`config.mk`:
```
export PLATFORM = ihp-sg13g2
export DESIGN_NAME = mux4_rr_arbiter_flat
export DESIGN_NICKNAME = d
export VERILOG_FILES = /design/src/rtl/mux4_rr_arbiter_if.sv /design/src/rtl/mux4_rr_arbiter.sv /design/src/flat_wrapper.sv
export SDC_FILE = /design/constraint.sdc
export NUM_CORES = 1
export LEC_CHECK = 0
export BUFFER_PORTS_ARGS = -buffer_cell sg13g2_buf_2
export CAP_MARGIN = 5
export CORE_AREA = 30 30 93 96
export CTS_CLUSTER_SIZE = 4
export DETAILED_ROUTE_END_ITERATION = 16
export DIE_AREA = 0 0 123 126
export PLACE_DENSITY = 0.47
export SLEW_MARGIN = 10
export SYNTH_ARGS = -nofsm -noshare
export SYNTH_HDL_FRONTEND = slang
export SYNTH_SLANG_ARGS = --single-unit
```
`constraint.sdc`:
```
create_clock -name clk_i -period 1.9 [get_ports clk_i]
set_input_delay 0.38 -clock clk_i [delete_from_list [all_inputs] [get_ports clk_i]]
set_output_delay 0.38 -clock clk_i [all_outputs]
set_load 0.01 [all_outputs]
```
`src/rtl/mux4_rr_arbiter_if.sv`:
```
// Request/grant bundle between four requesters and the shared 4:1 mux arbiter.
// Handshake: req_i[k] is a level request that requester k holds for as long as it wants
// the mux; gnt_o[k]/valid_o stay high from the edge that grants until the edge after
// req_i[k] falls (or a forced release), and sel_o drives the mux select throughout.
interface mux4_rr_arbiter_if;
    logic [3:0] req_i;
    logic [3:0] gnt_o;
    logic [1:0] sel_o;
    logic       valid_o;
    logic       preempt_o;

    modport master (
        input  req_i,
        output gnt_o,
        output sel_o,
        output valid_o,
        output preempt_o
    );

    modport slave (
        output req_i,
        input  gnt_o,
        input  sel_o,
        input  valid_o,
        input  preempt_o
    );
endinterface

```
`src/rtl/mux4_rr_arbiter.sv`:
```
// Round-robin owner arbiter for a shared 4:1 mux; grants are held until the owner releases.
// Define ARB_HOLD_LIMIT_EN to force release after HOLD_MAX grant cycles when others wait.
module mux4_rr_arbiter #(
    parameter int HOLD_MAX = 16
) (
    input  logic              clk_i,
    input  logic              rst_i,
    mux4_rr_arbiter_if.master bus,
    output logic              state_dbg_o
);

    typedef enum logic {
        IDLE  = 1'b0,
        GRANT = 1'b1
    } state_t;

    state_t     state;
    logic [3:0] gnt_q;
    logic [1:0] sel_q;
    logic       valid_q;
    logic [1:0] ptr;
    logic [1:0] winner;
    logic       owner_req;

    if (HOLD_MAX < 1 || HOLD_MAX > 255) begin : g_bad_hold_max
        $error("HOLD_MAX must lie in 1..255");
    end

    // First requester at or after the pointer, wrapping modulo 4.
    function automatic logic [1:0] rr_pick(input logic [3:0] req, input logic [1:0] start);
        logic [1:0] idx;
        logic [1:0] pick;
        logic       found;
        pick  = start;
        found = 1'b0;
        for (int i = 0; i < 4; i++) begin
            idx = start + 2'(i);
            if (!found && req[idx]) begin
                pick  = idx;
                found = 1'b1;
            end
        end
        return pick;
    endfunction

    assign winner    = rr_pick(bus.req_i, ptr);
    assign owner_req = bus.req_i[sel_q];

`ifdef ARB_HOLD_LIMIT_EN
    localparam int            CW       = $clog2(HOLD_MAX + 1);
    localparam logic [CW-1:0] HOLD_LIM = CW'(HOLD_MAX);

    logic [CW-1:0] hold_cnt;
    logic          preempt_q;
    logic          others_req;

    assign others_req = (bus.req_i & ~gnt_q) != 4'b0000;
`endif

    always_ff @(posedge clk_i or posedge rst_i) begin
        if (rst_i) begin
            state   <= IDLE;
            gnt_q   <= 4'b0000;
            sel_q   <= 2'd0;
            valid_q <= 1'b0;
            ptr     <= 2'd0;
`ifdef ARB_HOLD_LIMIT_EN
            hold_cnt  <= '0;
            preempt_q <= 1'b0;
`endif
        end else begin
`ifdef ARB_HOLD_LIMIT_EN
            preempt_q <= 1'b0;
`endif
            case (state)
                IDLE: begin
                    if (bus.req_i != 4'b0000) begin
                        state   <= GRANT;
                        gnt_q   <= 4'b0001 << winner;
                        sel_q   <= winner;
                        valid_q <= 1'b1;
`ifdef ARB_HOLD_LIMIT_EN
                        hold_cnt <= CW'(1);
`endif
                    end
                end
                GRANT: begin
                    // sel_q keeps the old owner after release so the mux output stays put.
                    if (!owner_req) begin
                        state   <= IDLE;
                        gnt_q   <= 4'b0000;
                        valid_q <= 1'b0;
                        ptr     <= sel_q + 2'd1;
                    end
`ifdef ARB_HOLD_LIMIT_EN
                    else if (hold_cnt == HOLD_LIM && others_req) begin
                        state     <= IDLE;
                        gnt_q     <= 4'b0000;
                        valid_q   <= 1'b0;
                        ptr       <= sel_q + 2'd1;
                        preempt_q <= 1'b1;
                    end else if (hold_cnt != HOLD_LIM) begin
                        hold_cnt <= hold_cnt + CW'(1);
                    end
`endif
                end
                default: begin
                    state   <= IDLE;
                    gnt_q   <= 4'b0000;
                    valid_q <= 1'b0;
                end
            endcase
        end
    end

    assign bus.gnt_o   = gnt_q;
    assign bus.sel_o   = sel_q;
    assign bus.valid_o = valid_q;
`ifdef ARB_HOLD_LIMIT_EN
    assign bus.preempt_o = preempt_q;
`else
    assign bus.preempt_o = 1'b0;
`endif
    assign state_dbg_o = state;

    // Ownership invariants of the grant bundle.
    a_gnt_onehot0 : assert property (@(posedge clk_i) disable iff (rst_i)
        $onehot0(gnt_q));
    a_valid_iff_gnt : assert property (@(posedge clk_i) disable iff (rst_i)
        valid_q == (gnt_q != 4'b0000));
    a_sel_matches : assert property (@(posedge clk_i) disable iff (rst_i)
        !valid_q || gnt_q[sel_q]);

endmodule
```
`src/flat_wrapper.sv`:
```
// flat-port wrapper written by rule: the top's interface ports become plain ports
module mux4_rr_arbiter_flat 
#(
    parameter int HOLD_MAX = 16
)
  (clk_i, rst_i, state_dbg_o, bus_req_i, bus_gnt_o, bus_sel_o, bus_valid_o, bus_preempt_o);
  mux4_rr_arbiter_if bus_i ();
  input  logic clk_i;
  input  logic rst_i;
  output logic state_dbg_o;
  input wire logic [$bits(bus_i.req_i)-1:0] bus_req_i;
  output wire logic [$bits(bus_i.gnt_o)-1:0] bus_gnt_o;
  output wire logic [$bits(bus_i.sel_o)-1:0] bus_sel_o;
  output wire logic [$bits(bus_i.valid_o)-1:0] bus_valid_o;
  output wire logic [$bits(bus_i.preempt_o)-1:0] bus_preempt_o;
  assign bus_i.req_i = bus_req_i;
  assign bus_gnt_o = bus_i.gnt_o;
  assign bus_sel_o = bus_i.sel_o;
  assign bus_valid_o = bus_i.valid_o;
  assign bus_preempt_o = bus_i.preempt_o;
  mux4_rr_arbiter #(.HOLD_MAX(HOLD_MAX)) u_core (.clk_i(clk_i), .rst_i(rst_i), .bus(bus_i), .state_dbg_o(state_dbg_o));
endmodule
```
==> results of run 1 <==
## power by group
| part | total [µW] | internal, µW | switching [µW] |
|---|---|---|---|
| sequential | 477 | 420 | 57.7 |
| combinational | 290 | 154 | 136 |
| clock | 72.2 | 31.3 | 40.6 |
| total | 840 | 605 | 235 |
## routing by layer
metal,wire length (µm),GRT usage [%]
Metal5,0,0
Metal2,899,3.705
Metal4,2,0
Metal3,954,3.152
## layout make-up
cell class	instances	area (µm²)	share of cell area, %
clock buffers	3	27.22	2.435
inverters	4	21.77	1.948
multi-input cells	43	439.1	39.29
flip-flops and latches	10	489.9	43.83
tie cells	1	7.258	0.6494
repair buffers	15	132.5	11.85
## state kept, by name, summed over array words and instances, names as in the netlist
name and flops:
u_core.bus.gnt_o 4, u_core.bus.sel_o 2, u_core.bus.valid_o 1, u_core.ptr 2
u_core.state_dbg_o 1
## synth_stat cells
| cell type | instances | area, µm² |
|---|---|---|
| a21oi_1 | 5 | 45.36 |
| nor2b_1 | 4 | 36.29 |
| mux4_1 | 1 | 38.10 |
| nand2_1 | 4 | 29.03 |
| o21ai_1 | 7 | 63.50 |
| nor2_1 | 3 | 21.77 |
| nor3_1 | 1 | 9.072 |
| or2_1 | 3 | 27.22 |
| mux2_1 | 1 | 18.14 |
| nand2b_1 | 6 | 54.43 |
| xnor2_1 | 1 | 14.52 |
| nand3_1 | 4 | 36.29 |
| or2_2 | 1 | 10.89 |
| buf_2 | 1 | 9.072 |
| tielo | 1 | 7.258 |
| dfrbpq_1 | 10 | 489.9 |
| a221oi_1 | 1 | 14.52 |
| inv_1 | 4 | 21.77 |
| mux2_2 | 1 | 19.96 |
| buf_1 | 1 | 7.258 |
## final timing paths
check,to,slack [ns],cells past startpoint,start
worst max-delay path,u_core.bus.gnt_o[2]$_DFFE_PP0P_,0.78,7,bus_req_i[0]
worst min-delay path,u_core.bus.gnt_o[1]$_DFFE_PP0P_,0.29,2,u_core.bus.gnt_o[1]$_DFFE_PP0P_
worst max register to register,u_core.bus.gnt_o[3]$_DFFE_PP0P_,0.88,5,u_core.ptr[1]$_DFFE_PP0P_
worst min register to register,u_core.bus.gnt_o[1]$_DFFE_PP0P_,0.29,2,u_core.bus.gnt_o[1]$_DFFE_PP0P_
max in group asynchronous,u_core.bus.sel_o[1]$_DFFE_PP0P_,1.16,3,rst_i
min in group asynchronous,u_core.bus.valid_o$_DFFE_PP0P_,0.48,2,rst_i
## through the flow
| step | power (µW) | util, % |
|---|---|---|
| finish | 840.0 | 27.87 |
| global route | 897.6 | 27.87 |
| floorplan | 672.8 | - |
| global placement | 787.8 | 27.19 |
| CTS | 853.7 | 27.87 |
| detailed placement | 785.4 | 27.19 |
## cells by family after synthesis
kind of cell	count (synthesis)
and+or+nand+nor	26
AOI/OAI and AO/OA	13
muxes	3
xor gates and xnor gates	1
DFF	10
buffers and inverters	6
other	1
## worst reg2reg max path, stage by stage (launching register included)
cell	delay (ns)
dfrbpq_1	0.26
nand2b_1	0.11
o21ai_1	0.06
a221oi_1	0.27
nand2_1	0.11
o21ai_1	0.09
==> impl_metrics.tcl, run 1 <==
set metrics [dict create \
    fin_crit_ns 1.119 \
    status "completed" \
    fin_area_um2 1118 \
    tightest_slew_ns 0.2967 \
    place_ws_ns 0.6083 \
    routed_wl_um 1856 \
    synthXorXnorAreaFrac_pct 1.490 \
    hold_viol 0 \
    grt_pass1_vias 435 \
    synth-seq-cells 10 \
    ys_warn_count 1 \
    htreeDepth 1 \
    vias 436 \
    grt_usage_pct 1.701 \
    synth_seq_area_share_pct 50.28 \
    placementRows 17 \
    grt_max_degree 9 \
    start_util_pct 24.30 \
    synth_nets 66 \
    cts_sinks 10 \
    clk_path_buf_depth 2 \
    drive_gt1_share_pct 23.68 \
    finalWorstSetupSlack_ns 0.7811 \
    path_cells "buf_2 -> nor2_1 -> nor2b_1 -> or2_1 -> buf_1 -> nand3_1 -> o21ai_1" \
    pin_count 15 \
    p_leak_uw 0.1856 \
    synth_comb_area_leader "simple AND/OR/NAND/NOR gates" \
    maxCapViolations 0 \
    setup_viol 0 \
    slew_headroom_pct 88.17 \
    gp_congestion 0.5079 \
    crit_fanout 8 \
    layout_commonest_cell "buf_2" \
    synth-compound-area-share_pct 12.66 \
    antenna_found_initial 0 \
    worst_setup_path_start_kind "primary input" \
    slowest_delay_ns 0.18 \
    placedCellCount 73 \
    clk_pin_slew_ns 0.05 \
    dr.pass1.iters 3 \
    syn_avg_cell_area_um2 16.24 \
    drt_iter0_drc 33 \
    critical_path_buf_inv_count 2 \
    ys_types 20 \
    routedWlPerCell_um 24.42 \
    cp.required_ns 1.94 \
    crit_type "primary input to flip-flop" \
    cts_setup_buffers 0 \
    place_hpwl_um 1585 \
    synthSimpleGateAreaFrac_pct 23.09 \
    layout_common_cells "buf_2, dfrbpq_1, o21ai_1, nand2b_1, a21oi_1" \
    synthCells 60 \
    ant_nets 0 \
    hold_slack_ns 0.2900 \
    clock_latency_ns 0.16 \
    fmax_mhz 893.8 \
    crit_arrival_ns 1.15 \
    drv_fanout 0 \
    crit_slowest_cell "buf_1" \
    numPortBuffers 13 \
    syn_area_um2 974.3 \
    synthMuxAreaShare_pct 7.821 \
    setup_tns_ns 0 \
    die-area_um2 15500 \
    taps 0 \
    critPathTopFamily "simple AND/OR/NAND/NOR gates" \
    clock-root-buffer "buf_2" \
    cts_resized 0 \
    period_share_pct 58.89 \
    finalClockSkew_ns 0.002735 \
    cts_buffers 3 \
    cts_tree "done" \
    hold_buffers 0 \
    finalMaxSlewViolations 0 \
    viasPerCell 5.737 \
    filler_cell_count 275 \
    dpl_cell_area_um2 1090 \
    ir_drop_uv 909.3 \
    critPathCaptureType "flip-flop" \
    grt_setup_unrepaired "false" \
    grt_overflow_total 0 \
    cellPowerDensity_nw_per_um2 751.6 \
    antenna_cells 0 \
    syn_to_final_growth_pct 14.71 \
    drc 0 \
    fp.dieH_um 126 \
    worstHoldPathType "flip-flop to flip-flop" \
    nets 84 \
    coreArea_um2 4010 \
    stdcell_count 76 \
    die_w_um 123 \
    grt_pass1_wl_um 2779 \
]
(Power assumes the default switching activity.)
==> run 2: changes to the inputs <==
- clock period: 1.9 -> 1.1 ns (I/O delays scaled with it)
==> impl_metrics.tcl, run 2 (same netlist as run 1, synthesis figures left out) <==
set metrics [dict create \
    status "completed" \
    grt_pass1_wl_um 3182 \
    nets 89 \
    numPortBuffers 13 \
    setup_tns_ns 0 \
    largest_reg_flops 4 \
    cp_common_cell "o21ai_1" \
    cts_resized 0 \
    placementRows 17 \
    place_hpwl_um 1634 \
    routedWlPerCell_um 24.25 \
    antenna_found_initial 0 \
    clock_latency_ns 0.16 \
    start_util_pct 24.30 \
    drv_fanout 0 \
    drt_iter0_drc 36 \
    layout_commonest_cell "buf_2" \
    coreArea_um2 4010 \
    finalClockSkew_ns 0.004004 \
    htreeDepth 1 \
    die-area_um2 15500 \
    cp.required_ns 1.14 \
    maxCapViolations 0 \
    grt_usage_pct 1.862 \
    filler_cell_count 286 \
    clock-root-buffer "buf_2" \
    die_w_um 123 \
    critPathTopFamily "compound AO/OA/AOI/OAI gates" \
    crit_slowest_cell "dfrbpq_2" \
    fp.dieH_um 126 \
    ant_nets 0 \
    grt_overflow_total 0 \
    comb_power_share_pct 36.4 \
    grt_pass1_vias 505 \
    vias 445 \
    fmax_mhz 1067 \
    finalMaxSlewViolations 0 \
    crit_fanout 7 \
    finalWorstSetupSlack_ns 0.1627 \
    slowest_delay_ns 0.23 \
    worst_setup_path_start_kind "flip-flop" \
    crit_type "flip-flop to flip-flop" \
    grt_max_degree 9 \
    sw_frac_of_total_pct 28.11 \
    viasPerCell 5.494 \
    cts_sinks 10 \
    syn_to_final_growth_pct 19.18 \
    critical_path_buf_inv_count 0 \
    path_cells "or2_2 -> a21oi_1 -> o21ai_1 -> nand2b_1 -> o21ai_1" \
    drive_gt1_share_pct 27.16 \
    crit_arrival_ns 0.97 \
    p_leak_uw 0.1809 \
    routed_wl_um 1964 \
    place_ws_ns 0.06377 \
    drc 0 \
    cts_buffers 3 \
    power.clock.fraction_pct 8.8 \
    cellPowerDensity_nw_per_um2 1288 \
    cts_tree "done" \
    ir_drop_uv 3259 \
    critPathCaptureType "flip-flop" \
    hold_buffers 0 \
    p_seq_share_pct 54.8 \
    dr.pass1.iters 4 \
    clk_path_buf_depth 2 \
    pin_count 15 \
    tightest_slew_ns 0.2296 \
    layout_common_cells "buf_2, dfrbpq_1, o21ai_1, nand2b_1, a21oi_1" \
    clk_pin_slew_ns 0.06 \
    worstHoldPathType "flip-flop to flip-flop" \
    total_power_uw 1496 \
    period_share_pct 85.21 \
    cts_setup_buffers 0 \
    taps 0 \
    hold_viol 0 \
    slew_headroom_pct 90.84 \
    fin_crit_ns 0.9373 \
    grt_setup_unrepaired "false" \
    antenna_cells 0 \
    gp_congestion 0.5061 \
    p_int_uw 1075 \
    switchingPower_uw 420.5 \
    setup_viol 0 \
]
[run 2: cell count changes in the layout (fill, tap and decap cells not counted)]
cell	before	now
dfrbpq_1	10	9
buf_1	2	4
dfrbpq_2	0	1
buf_2	16	19
[run 2: through the flow]
step | hold WS (ns) | instance area (µm²) | utilization [%] | instances
final | 0.2947 | 1161 | 28.96 | 81
after detailed placement | 0.2802 | 1132 | 28.24 | 78
after floorplan | 0.2919 | 974.3 | - | 60
after global placement | 0.2791 | 1132 | 28.24 | 78
after global routing | 0.3288 | 1161 | 28.96 | 81
after CTS | 0.2976 | 1159 | 28.91 | 81
[run 2: power groups by stage]
stage	registers [µW]	clock network, µW	logic (µW)
3_5_place_dp	825	0	569
5_1_grt	841	145	621
4_1_cts	821	134	567
6_report	820	131	545
2_1_floorplan	835	0	327
3_3_place_gp	827	0	568
[run 2: tightest hold or removal path: stages, from the launching register on]
cell and delay (ns):
dfrbpq_1 0.19, nand3_1 0.04, o21ai_1 0.04
[run 2: cell type report]
class                   instances  area, µm²  share of cell area (%)
flip-flops and latches         10      491.7                   42.34
inverters                       4      21.77                   1.875
tie cells                       1      7.258                  0.6250
repair buffers                 20      174.2                   15.00
clock buffers                   3      27.22                   2.344
multi-input cells              43      439.1                   37.81
[run 2: path summary, 6_finish.rpt]
check | start | depth (start not counted) | slack (ns) | endpoint
setup / recovery | u_core.ptr[1]$_DFFE_PP0P_ | 5 | 0.16 | u_core.bus.gnt_o[1]$_DFFE_PP0P_
hold / removal | u_core.bus.gnt_o[2]$_DFFE_PP0P_ | 2 | 0.29 | u_core.bus.gnt_o[2]$_DFFE_PP0P_
setup reg to reg | u_core.ptr[1]$_DFFE_PP0P_ | 5 | 0.16 | u_core.bus.gnt_o[1]$_DFFE_PP0P_
hold reg to reg | u_core.bus.gnt_o[2]$_DFFE_PP0P_ | 2 | 0.29 | u_core.bus.gnt_o[2]$_DFFE_PP0P_
max in group asynchronous | rst_i | 3 | 0.53 | u_core.state_dbg_o$_DFF_PP0_
min in group asynchronous | rst_i | 2 | 0.43 | u_core.ptr[1]$_DFFE_PP0P_
[run 2: layer usage]
layer	global-route usage, %	up-vias	wire length (µm)
Metal1	-	252	-
Metal2	4.123	191	937
Metal3	3.399	2	1019
Metal4	0	0	7
Metal5	0	-	0
==> run 3: changes to the inputs <==
- ABC_AREA: not set -> 1
- PLACE_DENSITY: 0.47 -> 0.57
==> impl_metrics.tcl, run 3 <==
set metrics [dict create \
    crit_type "flip-flop to flip-flop" \
    maxCapViolations 0 \
    cp.required_ns 1.15 \
    cts_buffers 3 \
    worstHoldStart "u_core.bus.gnt_o[1]$_DFFE_PP0P_" \
    synthCells 98 \
    synth-compound-area-share_pct 7.278 \
    path_cells "buf_8 -> inv_8 -> nand2_2 -> nand2_2 -> nand2_2 -> nand2_2 -> nor2_2 -> nand3_1 -> buf_4 -> nand2_2 -> nand2_2 -> nand2_2 -> nand2_2 -> nand2_2" \
    drive_gt1_share_pct 43.41 \
    yosysMostFrequentCell "nand2_1" \
    cellPowerDensity_nw_per_um2 1408 \
    vias 666 \
    die_w_um 123 \
    fmax_mhz 852.2 \
    worst_setup_path_start_kind "flip-flop" \
    grt_max_degree 9 \
    syn_avg_cell_area_um2 13.48 \
    start_util_pct 32.94 \
    r2r_slack_ns -0.07 \
    syn_area_um2 1321 \
    synth_seq_area_share_pct 37.09 \
    place_hpwl_um 2032 \
    ir_drop_uv 13600 \
    die-area_um2 15500 \
    fin_area_um2 1608 \
    drt_iter0_drc 43 \
    grt_setup_unrepaired "true" \
    nets 137 \
    yosysTopAreaCellShare_pct 37.09 \
    finalWorstSetupSlack_ns -0.07338 \
    synthSimpleGateAreaFrac_pct 41.35 \
    violations "negative setup slack" \
    stdcell_count 129 \
    synthMuxAreaShare_pct 1.374 \
    finalMaxSlewViolations 0 \
    drv_fanout 0 \
    period_share_pct 106.7 \
    finalClockSkew_ns 0.0006529 \
    drc 0 \
    layout_commonest_cell "nand2_2" \
    ff2ff_path_depth 14 \
    dr.pass1.iters 4 \
    numPortBuffers 13 \
    cts_sinks 10 \
    routedWlPerCell_um 20.11 \
    grt_overflow_total 0 \
    clock-root-buffer "buf_2" \
    synth-seq-cells 10 \
    place_ws_ns -0.1070 \
    layout_common_cells "nand2_2, nand2_1, buf_2, buf_1, dfrbpq_1" \
    pin_count 15 \
    synth_comb_area_leader "simple AND/OR/NAND/NOR gates" \
    grt_pass1_wl_um 4176 \
    gp_congestion 0.4787 \
    dpl_cell_area_um2 1491 \
    hold_viol 0 \
    placementRows 17 \
    slew_headroom_pct 90.89 \
    hold_buffers 0 \
    grt_usage_pct 2.332 \
    fp.dieH_um 126 \
    coreArea_um2 4010 \
    taps 0 \
    largest_reg_flops 4 \
    ys_warn_count 1 \
    rr_startpoint "u_core.ptr[0]$_DFFE_PP0P_" \
    total_power_uw 2263 \
    synth_commonest_cells "nand2_1, nand2_2, dfrbpq_1, inv_1, o21ai_1" \
    clk_path_buf_depth 2 \
    syn_to_final_growth_pct 21.70 \
    placedCellCount 122 \
    htreeDepth 1 \
    crit_arrival_ns 1.22 \
    crit_fanout 8 \
    synth_flop_cell "dfrbpq_1" \
    synthXorXnorAreaFrac_pct 3.297 \
    clock_latency_ns 0.16 \
    filler_cell_count 263 \
    regToRegEndpoint "u_core.bus.sel_o[1]$_DFFE_PP0P_" \
    tightest_slew_ns 0.2283 \
    crit_slowest_cell "dfrbpq_2" \
    yosysTopAreaCell "dfrbpq_1" \
    setup_viol 6 \
    cts_tree "done" \
    crit_start "u_core.ptr[0]$_DFFE_PP0P_" \
    fin_crit_ns 1.173 \
    ys_types 23 \
    cp_common_cell "nand2_2" \
    status "finished with violations" \
    p_leak_uw 0.1584 \
    critPathCaptureType "flip-flop" \
    antenna_found_initial 0 \
    routed_wl_um 2594 \
    synth_nets 104 \
    viasPerCell 5.163 \
    clk_pin_slew_ns 0.06 \
    antenna_cells 0 \
    slowest_delay_ns 0.21 \
    worstHoldPathType "flip-flop to flip-flop" \
    endpoint "u_core.bus.sel_o[1]$_DFFE_PP0P_" \
    ant_nets 0 \
    synth.area.top_cells "dfrbpq_1, nand2_1, nand2_2" \
    grt_pass1_vias 719 \
]
==> run 3: cell count changes after synthesis, sizes merged, moves of 2 or more <==
cell,previous run,this run
inv,4,7
a21oi,5,3
nor2b,4,1
or2,4,2
nand2,4,52
nand2b,6,0
o21ai,7,5
==> run 3: worst min-delay path by stage <==
stage / slack, ns / endpoint / cells past startpoint
after floorplan: 0.30 / u_core.bus.gnt_o[0]$_DFFE_PP0P_ / 2
after global placement: 0.29 / u_core.bus.gnt_o[3]$_DFFE_PP0P_ / 2
after global routing: 0.33 / u_core.bus.gnt_o[1]$_DFFE_PP0P_ / 2
after CTS: 0.31 / u_core.bus.gnt_o[1]$_DFFE_PP0P_ / 2
final: 0.31 / u_core.bus.gnt_o[1]$_DFFE_PP0P_ / 2
after detailed placement: 0.29 / u_core.bus.gnt_o[1]$_DFFE_PP0P_ / 2
==> run 3: stage by stage <==
step                TNS (ns)  util, %  hold WS, ns
finish               -0.3132    40.09       0.3056
global route         -0.8260    40.09       0.3280
CTS                  -0.1475    38.69       0.3075
detailed placement   -0.5473    37.19       0.2871
global placement     -0.3801    37.19       0.2857
floorplan                  0        -       0.2974
==> run 3: power breakdown <==
group          internal [µW]  switching, µW
combinational            557            767
clock                   54.4           76.6
sequential               722           85.6
==> run 3: cell type report <==
type	instances	area [µm²]	share of cell area (%)
Clock buffer	3	27.22	1.693
Sequential cell	10	493.5	30.70
Timing Repair Buffer	31	274.0	17.04
Tie cell	1	7.258	0.4515
Multi-Input combinational cell	77	753.0	46.84
Inverter	7	52.62	3.273
==> run 3: logic make-up (layout without fill, tap and decap cells) <==
logic type	count (synthesis)	in the layout
flops	10	10
compound gates	10	10
buf+inv	10	41
xor+xnor	3	3
mux	1	1
other cells	1	1
simple gates	63	63
==> run 3: metal layers <==
| layer | up-vias | track usage, % | wire length [µm] |
|---|---|---|---|
| Metal1 | 373 | - | - |
| Metal2 | 293 | 6.215 | 1574 |
| Metal3 | 0 | 3.467 | 1019 |
| Metal4 | 0 | 0 | 0 |
| Metal5 | - | 0 | 0 |
==> run 3: timing repair <==
| action | in CTS | in global routing |
|---|---|---|
| pin swaps | 2 | 4 |
| gates resized for setup | 4 | 11 |
| endpoints found under the setup margin | 6 | 6 |
| setup buffers | 2 | 2 |
| gates cloned | 0 | 0 |
==> run 3: critical path: cells and delay by family (launching register included) <==
| kind | cells | cell delay [ns] |
|---|---|---|
| buffers and inverters | 3 | 0.23 |
| AND/OR/NAND/NOR | 11 | 0.63 |
| flip-flops | 1 | 0.21 |
